### config.mk
export PLATFORM = ihp-sg13g2
export DESIGN_NAME = te_stream_ctrl
export DESIGN_NICKNAME = d
export VERILOG_FILES = /design/src/rtl/te_stream_ctrl.sv
export SDC_FILE = /design/constraint.sdc
export NUM_CORES = 1
export LEC_CHECK = 0
export BUFFER_PORTS_ARGS = -buffer_cell sg13g2_buf_2
export CORE_MARGIN = 20
export CORE_UTILIZATION = 35
export CTS_CLUSTER_DIAMETER = 150
export DETAILED_ROUTE_END_ITERATION = 16
export SETUP_SLACK_MARGIN = 0.05
export SKIP_LAST_GASP = 1
export SLEW_MARGIN = 10
export SYNTH_ARGS = -nofsm -noshare
export SYNTH_HDL_FRONTEND = slang
export SYNTH_SLANG_ARGS = --single-unit
### constraint.sdc
create_clock -name clk -period 4.1 [get_ports clk]
set_input_delay 0.41 -clock clk [delete_from_list [all_inputs] [get_ports clk]]
set_output_delay 0.41 -clock clk [all_outputs]
set_load 0.05 [all_outputs]
### src/rtl/te_stream_ctrl.sv
`default_nettype none
// ============================================================================
// Module   : te_stream_ctrl
// Function : Transmission-estimation stream sequencer, T = max(T0, 1 - w*min)
// Revision : 1.0 - initial release
// ============================================================================
module te_stream_ctrl #(
   parameter int IMG_W     = 512,
   parameter int IMG_H     = 512,
   parameter int OMEGA_RST = 62259,
   parameter int T0_RST    = 21299
) (
   input  logic        clk,
   input  logic        rst,
   input  logic        cfg_we,
   input  logic [15:0] cfg_omega,
   input  logic [15:0] cfg_t0,
   input  logic        s_valid,
   output logic        s_ready,
   input  logic [15:0] s_data,
   input  logic        s_sof,
   output logic        m_valid,
   input  logic        m_ready,
   output logic [15:0] m_data,
   output logic        m_sof,
   output logic        m_eof,
   output logic        busy,
   output logic        err_sof
);

   localparam int              C_NPIX     = IMG_W * IMG_H;
   localparam int              C_CW       = $clog2(C_NPIX);
   localparam logic [C_CW-1:0] C_LAST_PIX = C_CW'(C_NPIX - 1);
   localparam logic [C_CW-1:0] C_ONE_PIX  = C_CW'(1);
   localparam logic [15:0]     C_OMEGA0   = 16'(OMEGA_RST);
   localparam logic [15:0]     C_T00      = 16'(T0_RST);

   typedef enum logic [0:0] {
      ST_IDLE = 1'b0,
      ST_RUN  = 1'b1
   } state_t;

   state_t            state_q, state_d;
   logic [C_CW-1:0]   pix_q, pix_d;
   logic              err_q, err_d;
   logic [15:0]       omega_pend_q, t0_pend_q, omega_act_q, t0_act_q;
   logic              v1_q, v1_d, sof1_q, sof1_d, eof1_q, eof1_d;
   logic [15:0]       scaled1_q, scaled1_d;
   logic              mv_q, mv_d, msof_q, msof_d, meof_q, meof_d;
   logic [15:0]       md_q, md_d;

   logic              w_en, w_acc, w_sof_acc, w_fwd, w_tag_eof;
   logic [15:0]       w_omega_new, w_t0_new, w_omega_use, w_scaled, w_max_t, w_t;

   assign w_en      = !mv_q || m_ready;
   assign w_acc     = s_valid && w_en;
   assign w_sof_acc = w_acc && s_sof;

   // A coincident cfg write bypasses the pending registers on a frame start.
   assign w_omega_new = cfg_we ? cfg_omega : omega_pend_q;
   assign w_t0_new    = cfg_we ? cfg_t0    : t0_pend_q;
   assign w_omega_use = w_sof_acc ? w_omega_new : omega_act_q;
   assign w_scaled    = 16'(({16'd0, w_omega_use} * {16'd0, s_data}) >> 16);

   // Stage-2 uses the active T0; it can only change when stage 1 is refilled.
   assign w_max_t = 16'hFFFF - t0_act_q;
   assign w_t     = (scaled1_q > w_max_t) ? t0_act_q : (16'hFFFF - scaled1_q);

   always_comb begin
      state_d   = state_q;
      pix_d     = pix_q;
      err_d     = err_q;
      w_fwd     = 1'b0;
      w_tag_eof = 1'b0;
      if (w_acc) begin
         case (state_q)
            ST_IDLE: begin
               if (s_sof) begin
                  w_fwd   = 1'b1;
                  pix_d   = C_ONE_PIX;
                  state_d = ST_RUN;
               end else begin
                  err_d = 1'b1;
               end
            end
            ST_RUN: begin
               w_fwd = 1'b1;
               if (s_sof) begin
                  err_d = 1'b1;
                  pix_d = C_ONE_PIX;
               end else if (pix_q == C_LAST_PIX) begin
                  w_tag_eof = 1'b1;
                  pix_d     = '0;
                  state_d   = ST_IDLE;
               end else begin
                  pix_d = pix_q + C_ONE_PIX;
               end
            end
            default: state_d = ST_IDLE;
         endcase
      end
   end

   always_comb begin
      v1_d      = v1_q;
      sof1_d    = sof1_q;
      eof1_d    = eof1_q;
      scaled1_d = scaled1_q;
      mv_d      = mv_q;
      msof_d    = msof_q;
      meof_d    = meof_q;
      md_d      = md_q;
      if (w_en) begin
         v1_d   = w_acc && w_fwd;
         sof1_d = w_acc && w_fwd && s_sof;
         eof1_d = w_tag_eof;
         if (w_acc && w_fwd) begin
            scaled1_d = w_scaled;
         end
         mv_d   = v1_q;
         msof_d = v1_q && sof1_q;
         meof_d = v1_q && eof1_q;
         if (v1_q) begin
            md_d = w_t;
         end
      end
   end

   always_ff @(posedge clk or posedge rst) begin
      if (rst) begin
         state_q      <= ST_IDLE;
         pix_q        <= '0;
         err_q        <= 1'b0;
         omega_pend_q <= C_OMEGA0;
         t0_pend_q    <= C_T00;
         omega_act_q  <= C_OMEGA0;
         t0_act_q     <= C_T00;
         v1_q         <= 1'b0;
         sof1_q       <= 1'b0;
         eof1_q       <= 1'b0;
         scaled1_q    <= '0;
         mv_q         <= 1'b0;
         msof_q       <= 1'b0;
         meof_q       <= 1'b0;
         md_q         <= '0;
      end else begin
         state_q   <= state_d;
         pix_q     <= pix_d;
         err_q     <= err_d;
         v1_q      <= v1_d;
         sof1_q    <= sof1_d;
         eof1_q    <= eof1_d;
         scaled1_q <= scaled1_d;
         mv_q      <= mv_d;
         msof_q    <= msof_d;
         meof_q    <= meof_d;
         md_q      <= md_d;
         if (cfg_we) begin
            omega_pend_q <= cfg_omega;
            t0_pend_q    <= cfg_t0;
         end
         if (w_sof_acc) begin
            omega_act_q <= w_omega_new;
            t0_act_q    <= w_t0_new;
         end
      end
   end

   assign s_ready = w_en;
   assign m_valid = mv_q;
   assign m_data  = md_q;
   assign m_sof   = msof_q;
   assign m_eof   = meof_q;
   assign err_sof = err_q;
   assign busy    = (state_q == ST_RUN) || v1_q || mv_q;

endmodule
`default_nettype wire

== Yosys cells after proc, flatten, opt, wreduce, memory -nomap -nowiden ==
Cells that the tools add are included.
Storage, ports and cells
  word-level logic and storage cells: 60
  register bits after elaboration: 122
  input bits: 54
Cells by class
  equality and inequality tests: 4
  reductions and logical operators: 14
  bitwise logic cells: 1
  $mul: 1
  add/sub/neg operators: 3
  order comparisons: 1
  mux-type cells: 21
Operator list (number)
  two-way mux 16 bit: 4
  two-way mux 18 bit: 3
  case mux 18 bit (2 select lines): 1
  multiplier 16 x 16 -> 32 bit: 1
  subtractor 16 bit, first input constant: 2
  adder 18 x 1 -> 18 bit, second input constant: 1
  == test 18 bit, second input constant: 1
  > comparator 16 bit: 1
  two-way mux 1 bit: 10
  logical AND 1 bit: 6
  != test 2 bit, second input constant: 3
  case mux 1 bit (2 select lines): 3
  AND reduction 2 bit: 3
  logical OR 1 bit: 3
  AND reduction 3 bit: 1
  zero test 1 bit: 1
  NOT 1 bit: 1

== Longest topological paths before layout ==
Gate-level depths: netlist of the first run.
  depth after elaboration: 6
  depth in mapped cells: 39
  gate-level depth less buffers: 29

== Worst setup path after synthesis of the first run ==
No wires, ideal clock.
  kind: in2reg
  from: input s_sof
  to: register scaled1_q[12]
  cell stages on the path: 37
  arrival: 4.298 ns
  path slack: -0.327 ns
  path buffers: 10
  cells stage by stage: buf_8 nand2_2 buf_8 buf_16 or4_1 buf_2 buf_4 and2_1 nand2_1 xor2_1 xnor2_1 xnor2_1 buf_2 mux2_1 a21o_1 or3_1 buf_1 a21oi_1 a21o_1 buf_2 nand3_1 a21o_1 a221oi_1 o21ai_1 buf_2 o21ai_1 a21o_1 o21ai_1 a22oi_1 o21ai_1 o21ai_1 buf_4 o21ai_1 a21o_2 nand3_1 xnor2_1 a21oi_1
Between the ends
  word-level cells in the longest chain between the ends: 5
RTL lines
  start: declaration: line 21  | input logic s_sof,
  parallel branches: the longest is 5 deep, another holds multiplier 16 x 16 -> 32 bit
  end signal: assignment: line 153  | scaled1_q <= scaled1_d;
  end: declaration: line 48  | logic [15:0] scaled1_q, scaled1_d;
Several ways; the timed one is not identified.
A chain may end at the register's enable or synchronous reset.

== Worst setup path after layout of the first run ==
  from: input s_valid
  to: register scaled1_q[3]
Between the ends
  word-level cells in the longest chain between the ends: 4
RTL lines
  start: declaration: line 18  | input logic s_valid,
  logical AND 1 bit *: line 56  | assign w_acc = s_valid && w_en;
  logical AND 1 bit or two-way mux 1 bit (tied branches): line 57, 75
  two-way mux 16 bit or logical AND 1 bit (tied branches)
  multiplier 16 x 16 -> 32 bit or AND reduction 2 bit (tied branches)
Mark *: on every way between the ends. The rest lies on a longest branch, timed or not.

==> results of run 1 <==
-- layout make-up --
cell class,instances,share of cell area (%)
clock inverters,6,0.08045
clock buffers,49,5.475
multi-input cells,2123,55.02
flip-flops and latches,122,14.73
inverters,93,1.269
repair buffers,1179,23.43
-- timing repair --
action,CTS,global route
resized for setup,36,24
pin swaps,92,92
endpoints found under the setup margin,9,13
cloned,0,0
setup buffers,64,47
-- cell usage in the layout (no fill, tap or decap), types with 15 or more instances in the layout --
cell type	n
buf_1	956
and2_1	73
or3_1	16
xor2_1	130
buf_16	50
dfrbpq_1	121
nor2b_1	35
o21ai_1	247
a21oi_1	168
a21oi_2	28
nand3_1	129
nand4_1	31
buf_4	17
or2_1	51
nor3_1	49
buf_8	29
a21o_1	87
a22oi_1	54
mux2_1	43
and3_1	23
nand2_1	315
nor2_1	197
a221oi_1	29
buf_2	176
nand2b_1	45
inv_1	96
and4_1	15
xnor2_1	291
-- flip-flops by register name, summed over array words and instances (netlist names) --
signal / flops
pix_q: 18
m_data: 16
omega_act_q: 16
omega_pend_q: 16
scaled1_q: 16
t0_act_q: 16
t0_pend_q: 16
eof1_q: 1
err_sof: 1
m_eof: 1
m_sof: 1
m_valid: 1
sof1_q: 1
state_q: 1
v1_q: 1
-- critical path, delay by kind of cell --
family / cells / cell delay, ps
xor+xnor: 4 / 670
buf+inv: 21 / 1740
compound gates: 9 / 1070
simple gates: 6 / 920
-- per-stage QoR --
step	setup WS, ps	instance area (um^2)
floorplan	-221.7	31260
global route	-833.4	40590
detailed placement	-752.1	37230
CTS	-335.4	40150
global placement	-650.4	37230
finish	-544.1	40590
-- routing by layer --
| metal | GRT usage (%) | vias up | share of wire (%) |
|---|---|---|---|
| Metal3 | 14.17 | 583 | 43 |
| Metal4 | 0.4273 | 7 | 5.3 |
| Metal1 | - | 10735 | - |
| Metal5 | 0 | - | 0.057 |
| Metal2 | 21.89 | 8836 | 52 |
-- path summary, 6_finish.rpt --
kind,start,end,slack (ps),depth (start not counted)
setup reg to reg,m_valid,scaled1_q[3],-510,43
hold reg to reg,m_data[6],m_data[6],280,2
min in group asynchronous,rst,m_sof,440,2
max in group asynchronous,rst,omega_act_q[3],2610,6
hold / removal,m_data[6],m_data[6],280,2
setup / recovery,s_valid,scaled1_q[3],-540,40
-- kinds of logic after synthesis --
logic type | after synthesis | synth area share [%]
buffers and inverters | 365 | 9.792
XOR/XNOR | 421 | 19.62
multiplexers | 43 | 2.505
AND/OR/NAND/NOR | 1042 | 28.84
AO/OA/AOI/OAI | 617 | 20.06
flip-flops | 122 | 19.19
==> metrics.txt, run 1 <==
measured slew at the worst slew-check pin between 400 and 500 ps; max-fanout violation count 1; Layout Nets 3622; total congestion overflow 0; routed length on Metal3 roughly 34 mm; Syn Nets roughly 2700; Crit Path Max Fanout 6; share of layout cells above drive strength 1 9.574%; critical path required time between 4000 and 5000 ps; placed instance count between 3000 and 4000; DP HPWL ~64 mm; Hold WS approximately 280 ps; port bufs 75; Yosys Warn Count 1; # IOs 76; CTS Buffer Depth 3; row count 78; drt wl/cell between 20 and 25 um; worst skew pair latency 310 ps; unrepaired setup endpoints after global routing true; Post-Syn Instances approximately 2600; Layout area overhead 30.31%; slowest stage delay, CP 230 ps; Register Area roughly 0.0060 mm^2; final count of hold timing violations 0; Synth cell types 38; setup_tns -2868 ps; ANT nets after route 0; drt first pass iters 5; outcome finished with violations; final worst-path cycle share 113.3%; Yosys reg bits around 120; final setup margin -544.1 ps; top_reg_cell synth dfrbpq_1; Metal4 wire length roughly 4.2 mm; Die H 338.3 um; final setup fails 9; critical path endpoint category flip-flop; first-pass GRT wire length between 100 and 150 mm; Worst Path Arrival approximately 4800 ps; Post-Layout Cell Count between 3000 and 4000; initial antenna violation count 0; post-synthesis sequential area ratio between 10% and 20%; vias in the first global route between 15000 and 20000; post-synth top area share a little under a fifth; starting density of the core a little over a third; DIE WIDTH ~340 um; Final Skew between 30 and 40 ps; CTS tree done; final WL between 70 and 80 mm; cts-stage hold buffer count 0; vias just over 20000; kind of critical path primary input to flip-flop; H-tree depth 5; synth top area cells dfrbpq_1 19%, xnor2_1 14%, nand2_1 7.4%, o21ai_1 7.2%, xor2_1 6.1%; count of pins over their slew limit 0; most used cell along the critical path buf_1; Multi-input gate area 0.02233 mm^2; Clock transition at path regs ~20 ps; die area around 0.11 mm^2; violated checks fanout limit, setup timing; worst rel slew slack between 80% and 90%; most numerous cell in the Yosys netlist nand2_1; Post-Syn Area a little over 0.03 mm^2; largest net degree at the start of global routing 17; DRT Metal2 WL roughly 40 mm; post-synth top area cell dfrbpq_1; root buf cell buf_16; gr usage total slightly below 9%; Fill cells 5523; Num CTS Buffers a little under 50; DRC 0; DRC violation total after the first TritonRoute iteration 980; tap cell count 0; via/cell ratio 5.644; top cells by count, synth 319 x nand2_1, 291 x xnor2_1, 247 x o21ai_1; Sink Count between 100 and 150; Final Core Density between 40% and 50%; Core Area 0.08789 mm^2; antenna cells 0; Period minus WS final about 4600 ps; f_max ~220 MHz; worst min path class flip-flop to flip-flop; Worst Setup Start Kind primary input; Mapped Avg Cell Area between 10 and 15 um^2; max-cap violation count 0; GPL Wtd Cong around 0.51; Worst path slowest cell nand3_1
Power of run 1 is left out: the tool's default activity adds up to more than one toggle a clock period on the data nets, which glitch-free logic cannot reach.
==> inputs of run 2 (changes only) <==
- CELL_PAD_IN_SITES_DETAIL_PLACEMENT: default -> 1
- CELL_PAD_IN_SITES_GLOBAL_PLACEMENT: default -> 2
- PLACE_DENSITY_LB_ADDON: default -> 0.1
- REMOVE_ABC_BUFFERS: default -> 1
- SKIP_CTS_REPAIR_TIMING: default -> 1
==> run 2 against run 1 <==
Net effect: the run still ends with fanout limit, setup timing unresolved; critical path depth is 4 lower; final cell count is 1.4% higher; non-clock buffer count is 51 higher; clock skew is 14 ps lower; hold slack hardly changed; register-to-register slack worse by 210 ps; sequential share of layout area is 0.26 points lower; sequential cell count stayed put; via count is 4.0% higher; utilization is 0.81 points higher; first-iteration DRC count is 13% higher.
==> metrics.txt, run 2 (synthesis results as in run 1) <==
Worst path slowest cell o21ai_1; kind of critical path primary input to flip-flop; Top reg by flops pix_q; final setup fails 13 (+4); port bufs 75 (unchanged); Buffers & Inverters on Critical Path 9 (-57%); H-tree depth 5 (unchanged); share of layout cells above drive strength 1 10.02% (+0.44 points); worst skew pair latency 290 ps (-20 ps); Worst Setup Start Kind primary input; critical path required time 4260 ps (-20 ps); count of pins over their slew limit 0 (unchanged); violated checks fanout limit, setup timing; unrepaired setup endpoints after global routing true; Layout Nets 3673 (+1.4%); most used cell along the critical path o21ai_1; final setup margin -728.1 ps (-183.9 ps); GPL Wtd Cong 0.4804 (-6.4%); tap cell count 0 (unchanged); gr usage total 10.89% (+2.0 points); Final Skew 16.04 ps (-14.42 ps); DRT Metal2 WL 53.79 mm (+32%); routed length on Metal3 40.38 mm (+19%); die area 0.1145 mm^2 (unchanged); final WL 97.92 mm (+24%); Core Area 0.08789 mm^2 (unchanged); final count of hold timing violations 0 (unchanged); ANT nets after route 0 (unchanged); max-cap violation count 0 (unchanged); # IOs 76 (unchanged); worst rel slew slack 79.28% (-2.5 points); initial antenna violation count 0 (unchanged); Die H 338.3 um (unchanged); drt first pass iters 5 (unchanged); Num CTS Buffers 49 (unchanged); Layout area overhead 32.58%; max-fanout violation count 1 (unchanged); final worst-path cycle share 117.8% (+4.5 points); starting density of the core 35.45% (unchanged); CTS tree done; commonest non-fill, non-tap cell in the layout buf_1; slowest stage delay, CP 220 ps (about the same); f_max 207.1 MHz (-3.8%); DRC violation total after the first TritonRoute iteration 1110 (+13%); via/cell ratio 5.787 (+2.5%); drt wl/cell 27.03 um (+22%); row count 78 (unchanged); root buf cell buf_16; critical path endpoint category flip-flop; worst min path class flip-flop to flip-flop; DP HPWL 82.62 mm (+29%); Clock transition at path regs 20 ps (about the same); first-pass GRT wire length 146.3 mm (+19%); antenna cells 0 (unchanged); Sink Count 122 (unchanged); DRC 0 (unchanged); outcome finished with violations; Worst Path Arrival 4990 ps (+170 ps); Period minus WS final 4828 ps (+183.9 ps); Top delay family on crit path compound AO/OA/AOI/OAI gates; most frequent cells in the layout 979 x buf_1, 317 x nand2_1, 291 x xnor2_1; DIE WIDTH 338.3 um (unchanged); max reg flops 18 (unchanged); measured slew at the worst slew-check pin 519.7 ps (+63.76 ps); total congestion overflow 0 (unchanged); largest net degree at the start of global routing 17 (unchanged); vias 20965 (+4.0%); vias in the first global route 21080 (+8.2%); Crit Path Max Fanout 6 (unchanged); CTS Buffer Depth 3 (unchanged); Highest Signal Layer Metal4; Hold WS 280.4 ps (-0.2710 ps); Metal4 wire length 3.753 mm (-10%)
-- run 2: cell count changes in the layout (fill, tap and decap cells not counted), sizes merged --
cell  before   now
buf     1228  1279
-- run 2: cell type report --
| cell class | count | area [um^2] |
|---|---|---|
| Fill cell | 6864 | 46580 |
| Sequential cell | 122 | 5977 |
| Inverter | 93 | 513.5 |
| Multi-Input combinational cell | 2123 | 22290 |
| Clock inverter | 6 | 32.66 |
| Clock buffer | 49 | 2223 |
| Timing Repair Buffer | 1230 | 10270 |
-- run 2: routing by layer --
layer | track usage (%) | vias up
Metal4 | 0.4273 | 0
Metal3 | 16.48 | 445
Metal1 | - | 10853
Metal5 | 0 | -
Metal2 | 27.80 | 9667
-- run 2: worst min-delay path, cell delays in order (launching register included) --
cell and delay, ps:
dfrbpq_1 170, nand2_1 40, o21ai_1 40
-- run 2: worst paths after layout --
kind	start	to	slack [ps]	cells after the start
min in group asynchronous	rst	t0_pend_q[9]	490	2
worst max register to register	m_valid	scaled1_q[12]	-720	38
worst max-delay path	s_valid	scaled1_q[12]	-730	36
max in group asynchronous	rst	m_data[0]	2580	7
worst min-delay path	m_data[15]	m_data[15]	280	2
worst min register to register	m_data[15]	m_data[15]	280	2
-- run 2: through the flow --
stage / utilization (%) / setup WS, ps / instances / TNS, ps / instance area (um^2)
finish: 46.99 / -728.1 / 3623 / -5595 / 41300
global route: 46.99 / -1191 / 3623 / -11400 / 41300
CTS: 45.73 / -947.7 / 3532 / -8383 / 40190
detailed placement: 43.16 / -1267 / 3477 / -13090 / 37930
global placement: 43.16 / -1073 / 3477 / -10150 / 37930
floorplan: - / -909.3 / 2338 / -6575 / 28610
Power of run 2 is left out for the same reason.
==> inputs of run 3 (changes only) <==
- CORE_MARGIN: 20 -> 24
- PLACE_DENSITY_LB_ADDON: 0.1 -> 0.15
==> run 3 against run 2 <==
Net effect: the flow still finishes with violations (fanout limit, setup timing); global-route usage down 0.30 points; register-to-register slack lost 60 ps; sequential cell count is the same; hold slack worse by 2.2 ps; utilization grew 0.42 points; sequential share of layout area fell by 0.13 points.
==> metrics.txt, run 3 (synthesis results as in run 1) <==
outcome finished with violations; violated checks fanout limit, setup timing; final setup fails 12 (-1); Core Area 0.08789 mm^2 (unchanged); via/cell ratio 5.870 (+1.4%); GPL Wtd Cong 0.5190 (+8.0%); Top reg by flops pix_q; antenna cells 0 (unchanged); RR Startpoint m_valid; flop-to-flop setup slack -780 ps (-60 ps); CTS Buffer Depth 3 (unchanged); count of pins over their slew limit 0 (unchanged); DRC violation total after the first TritonRoute iteration 1238 (+12%); worst min path class flip-flop to flip-flop; drt wl/cell 27.61 um (+2.2%); critical path endpoint category flip-flop; Num CTS Buffers 49 (unchanged); first-pass GRT wire length 150.8 mm (+3.1%); max-cap violation count 0 (unchanged); starting density of the core 35.45% (unchanged); gr usage total 10.59% (-0.30 points); total congestion overflow 0 (unchanged); Period minus WS final 4886 ps (+58.14 ps); Worst Setup Start Kind primary input; Final Skew 27.85 ps (+11.81 ps); # IOs 76 (unchanged); largest net degree at the start of global routing 17 (unchanged); Layout Nets 3721 (+1.3%); root buf cell buf_16; max-fanout violation count 1 (unchanged); DIE WIDTH 346.3 um (+2.4%); final count of hold timing violations 0 (unchanged); unrepaired setup endpoints after global routing true; measured slew at the worst slew-check pin 498.5 ps (-21.17 ps); Area after DPL 0.03806 mm^2 (+0.34%); final worst-path cycle share 119.2% (+1.4 points); min-delay src m_data[13]; final WL 101.4 mm (+3.5%); worst skew pair latency 310 ps (+20 ps); vias in the first global route 21363 (+1.3%); vias 21548 (+2.8%); Hold Path End m_data[13]; Hold WS 278.2 ps (-2.185 ps); Die H 346.3 um (+2.4%); max reg flops 18 (unchanged); Crit Path Max Fanout 7 (+1); most used cell along the critical path o21ai_1; Clock transition at path regs 20 ps (about the same); Sink Count 122 (unchanged); f_max 204.7 MHz (-1.2%); final setup margin -786.2 ps (-58.14 ps); drt first pass iters 5 (unchanged); initial antenna violation count 0 (unchanged); CTS tree done; tap cell count 0 (unchanged); hold path cells 2 (unchanged); commonest non-fill, non-tap cell in the layout buf_1; number of cells on the worst reg-to-reg path 36 (-5.3%); critical path required time 4280 ps (+20 ps); ANT nets after route 0 (unchanged); Layout area overhead 33.76%; kind of critical path primary input to flip-flop; H-tree depth 5 (unchanged); die area 0.1199 mm^2 (+4.8%); DRC 0 (unchanged); row count 78 (unchanged); share of layout cells above drive strength 1 11.14% (+1.1 points); Worst path slowest cell xnor2_1; port bufs 75 (unchanged); final instance area 0.04167 mm^2 (+0.89%); slowest stage delay, CP 220 ps (about the same); worst r2r dst scaled1_q[12]; DP HPWL 84.49 mm (+2.3%); worst rel slew slack 80.12% (+0.84 points); Worst Path Arrival 5060 ps (+70 ps); most frequent cells in the layout 998 x buf_1, 313 x nand2_1, 291 x xnor2_1
run 3: how the worst max path moves through the flow:
stage            start       endpoint  slack [ps]  cells past startpoint
2_1_floorplan  m_valid  scaled1_q[14]        -910                     28
3_3_place_gp    cfg_we  scaled1_q[15]       -1310                     37
3_5_place_dp    cfg_we  scaled1_q[15]       -1440                     37
4_1_cts        m_valid  scaled1_q[15]       -1190                     35
5_1_grt        m_valid  scaled1_q[14]       -1100                     35
6_report        cfg_we  scaled1_q[12]        -790                     38
run 3: cell type report:
class | instances | area, um^2
Clock buffer | 49 | 2223
Clock inverter | 6 | 32.66
Fill cell | 6854 | 46220
Inverter | 93 | 513.5
Multi-Input combinational cell | 2123 | 22390
Sequential cell | 122 | 5977
Timing Repair Buffer | 1278 | 10540
run 3: per-stage QoR:
| stage | setup WS (ps) | utilization [%] | std cells | TNS [ps] |
|---|---|---|---|---|
| after floorplan | -909.3 | - | 2338 | -6575 |
| after global placement | -1307 | 43.31 | 3507 | -11750 |
| after detailed placement | -1445 | 43.31 | 3507 | -13260 |
| after CTS | -1191 | 45.87 | 3562 | -9320 |
| after global routing | -1096 | 47.41 | 3671 | -9713 |
| final | -786.2 | 47.41 | 3671 | -6030 |
run 3: critical path: cells and delay by family:
| family | cells | cell delay [ps] |
|---|---|---|
| XOR/XNOR | 4 | 550 |
| AND/OR/NAND/NOR | 8 | 840 |
| multiplexers | 1 | 160 |
| AO/OA/AOI/OAI | 14 | 1870 |
| buffers and inverters | 11 | 1240 |
run 3: layer usage:
metal   vias up  wire, um  GRT usage, %
Metal1    10933         -             -
Metal2     9972     57080         28.36
Metal3      639     39180         15.04
Metal4        4      5020        0.3598
Metal5        -        84             0
Power of run 3 is left out for the same reason.
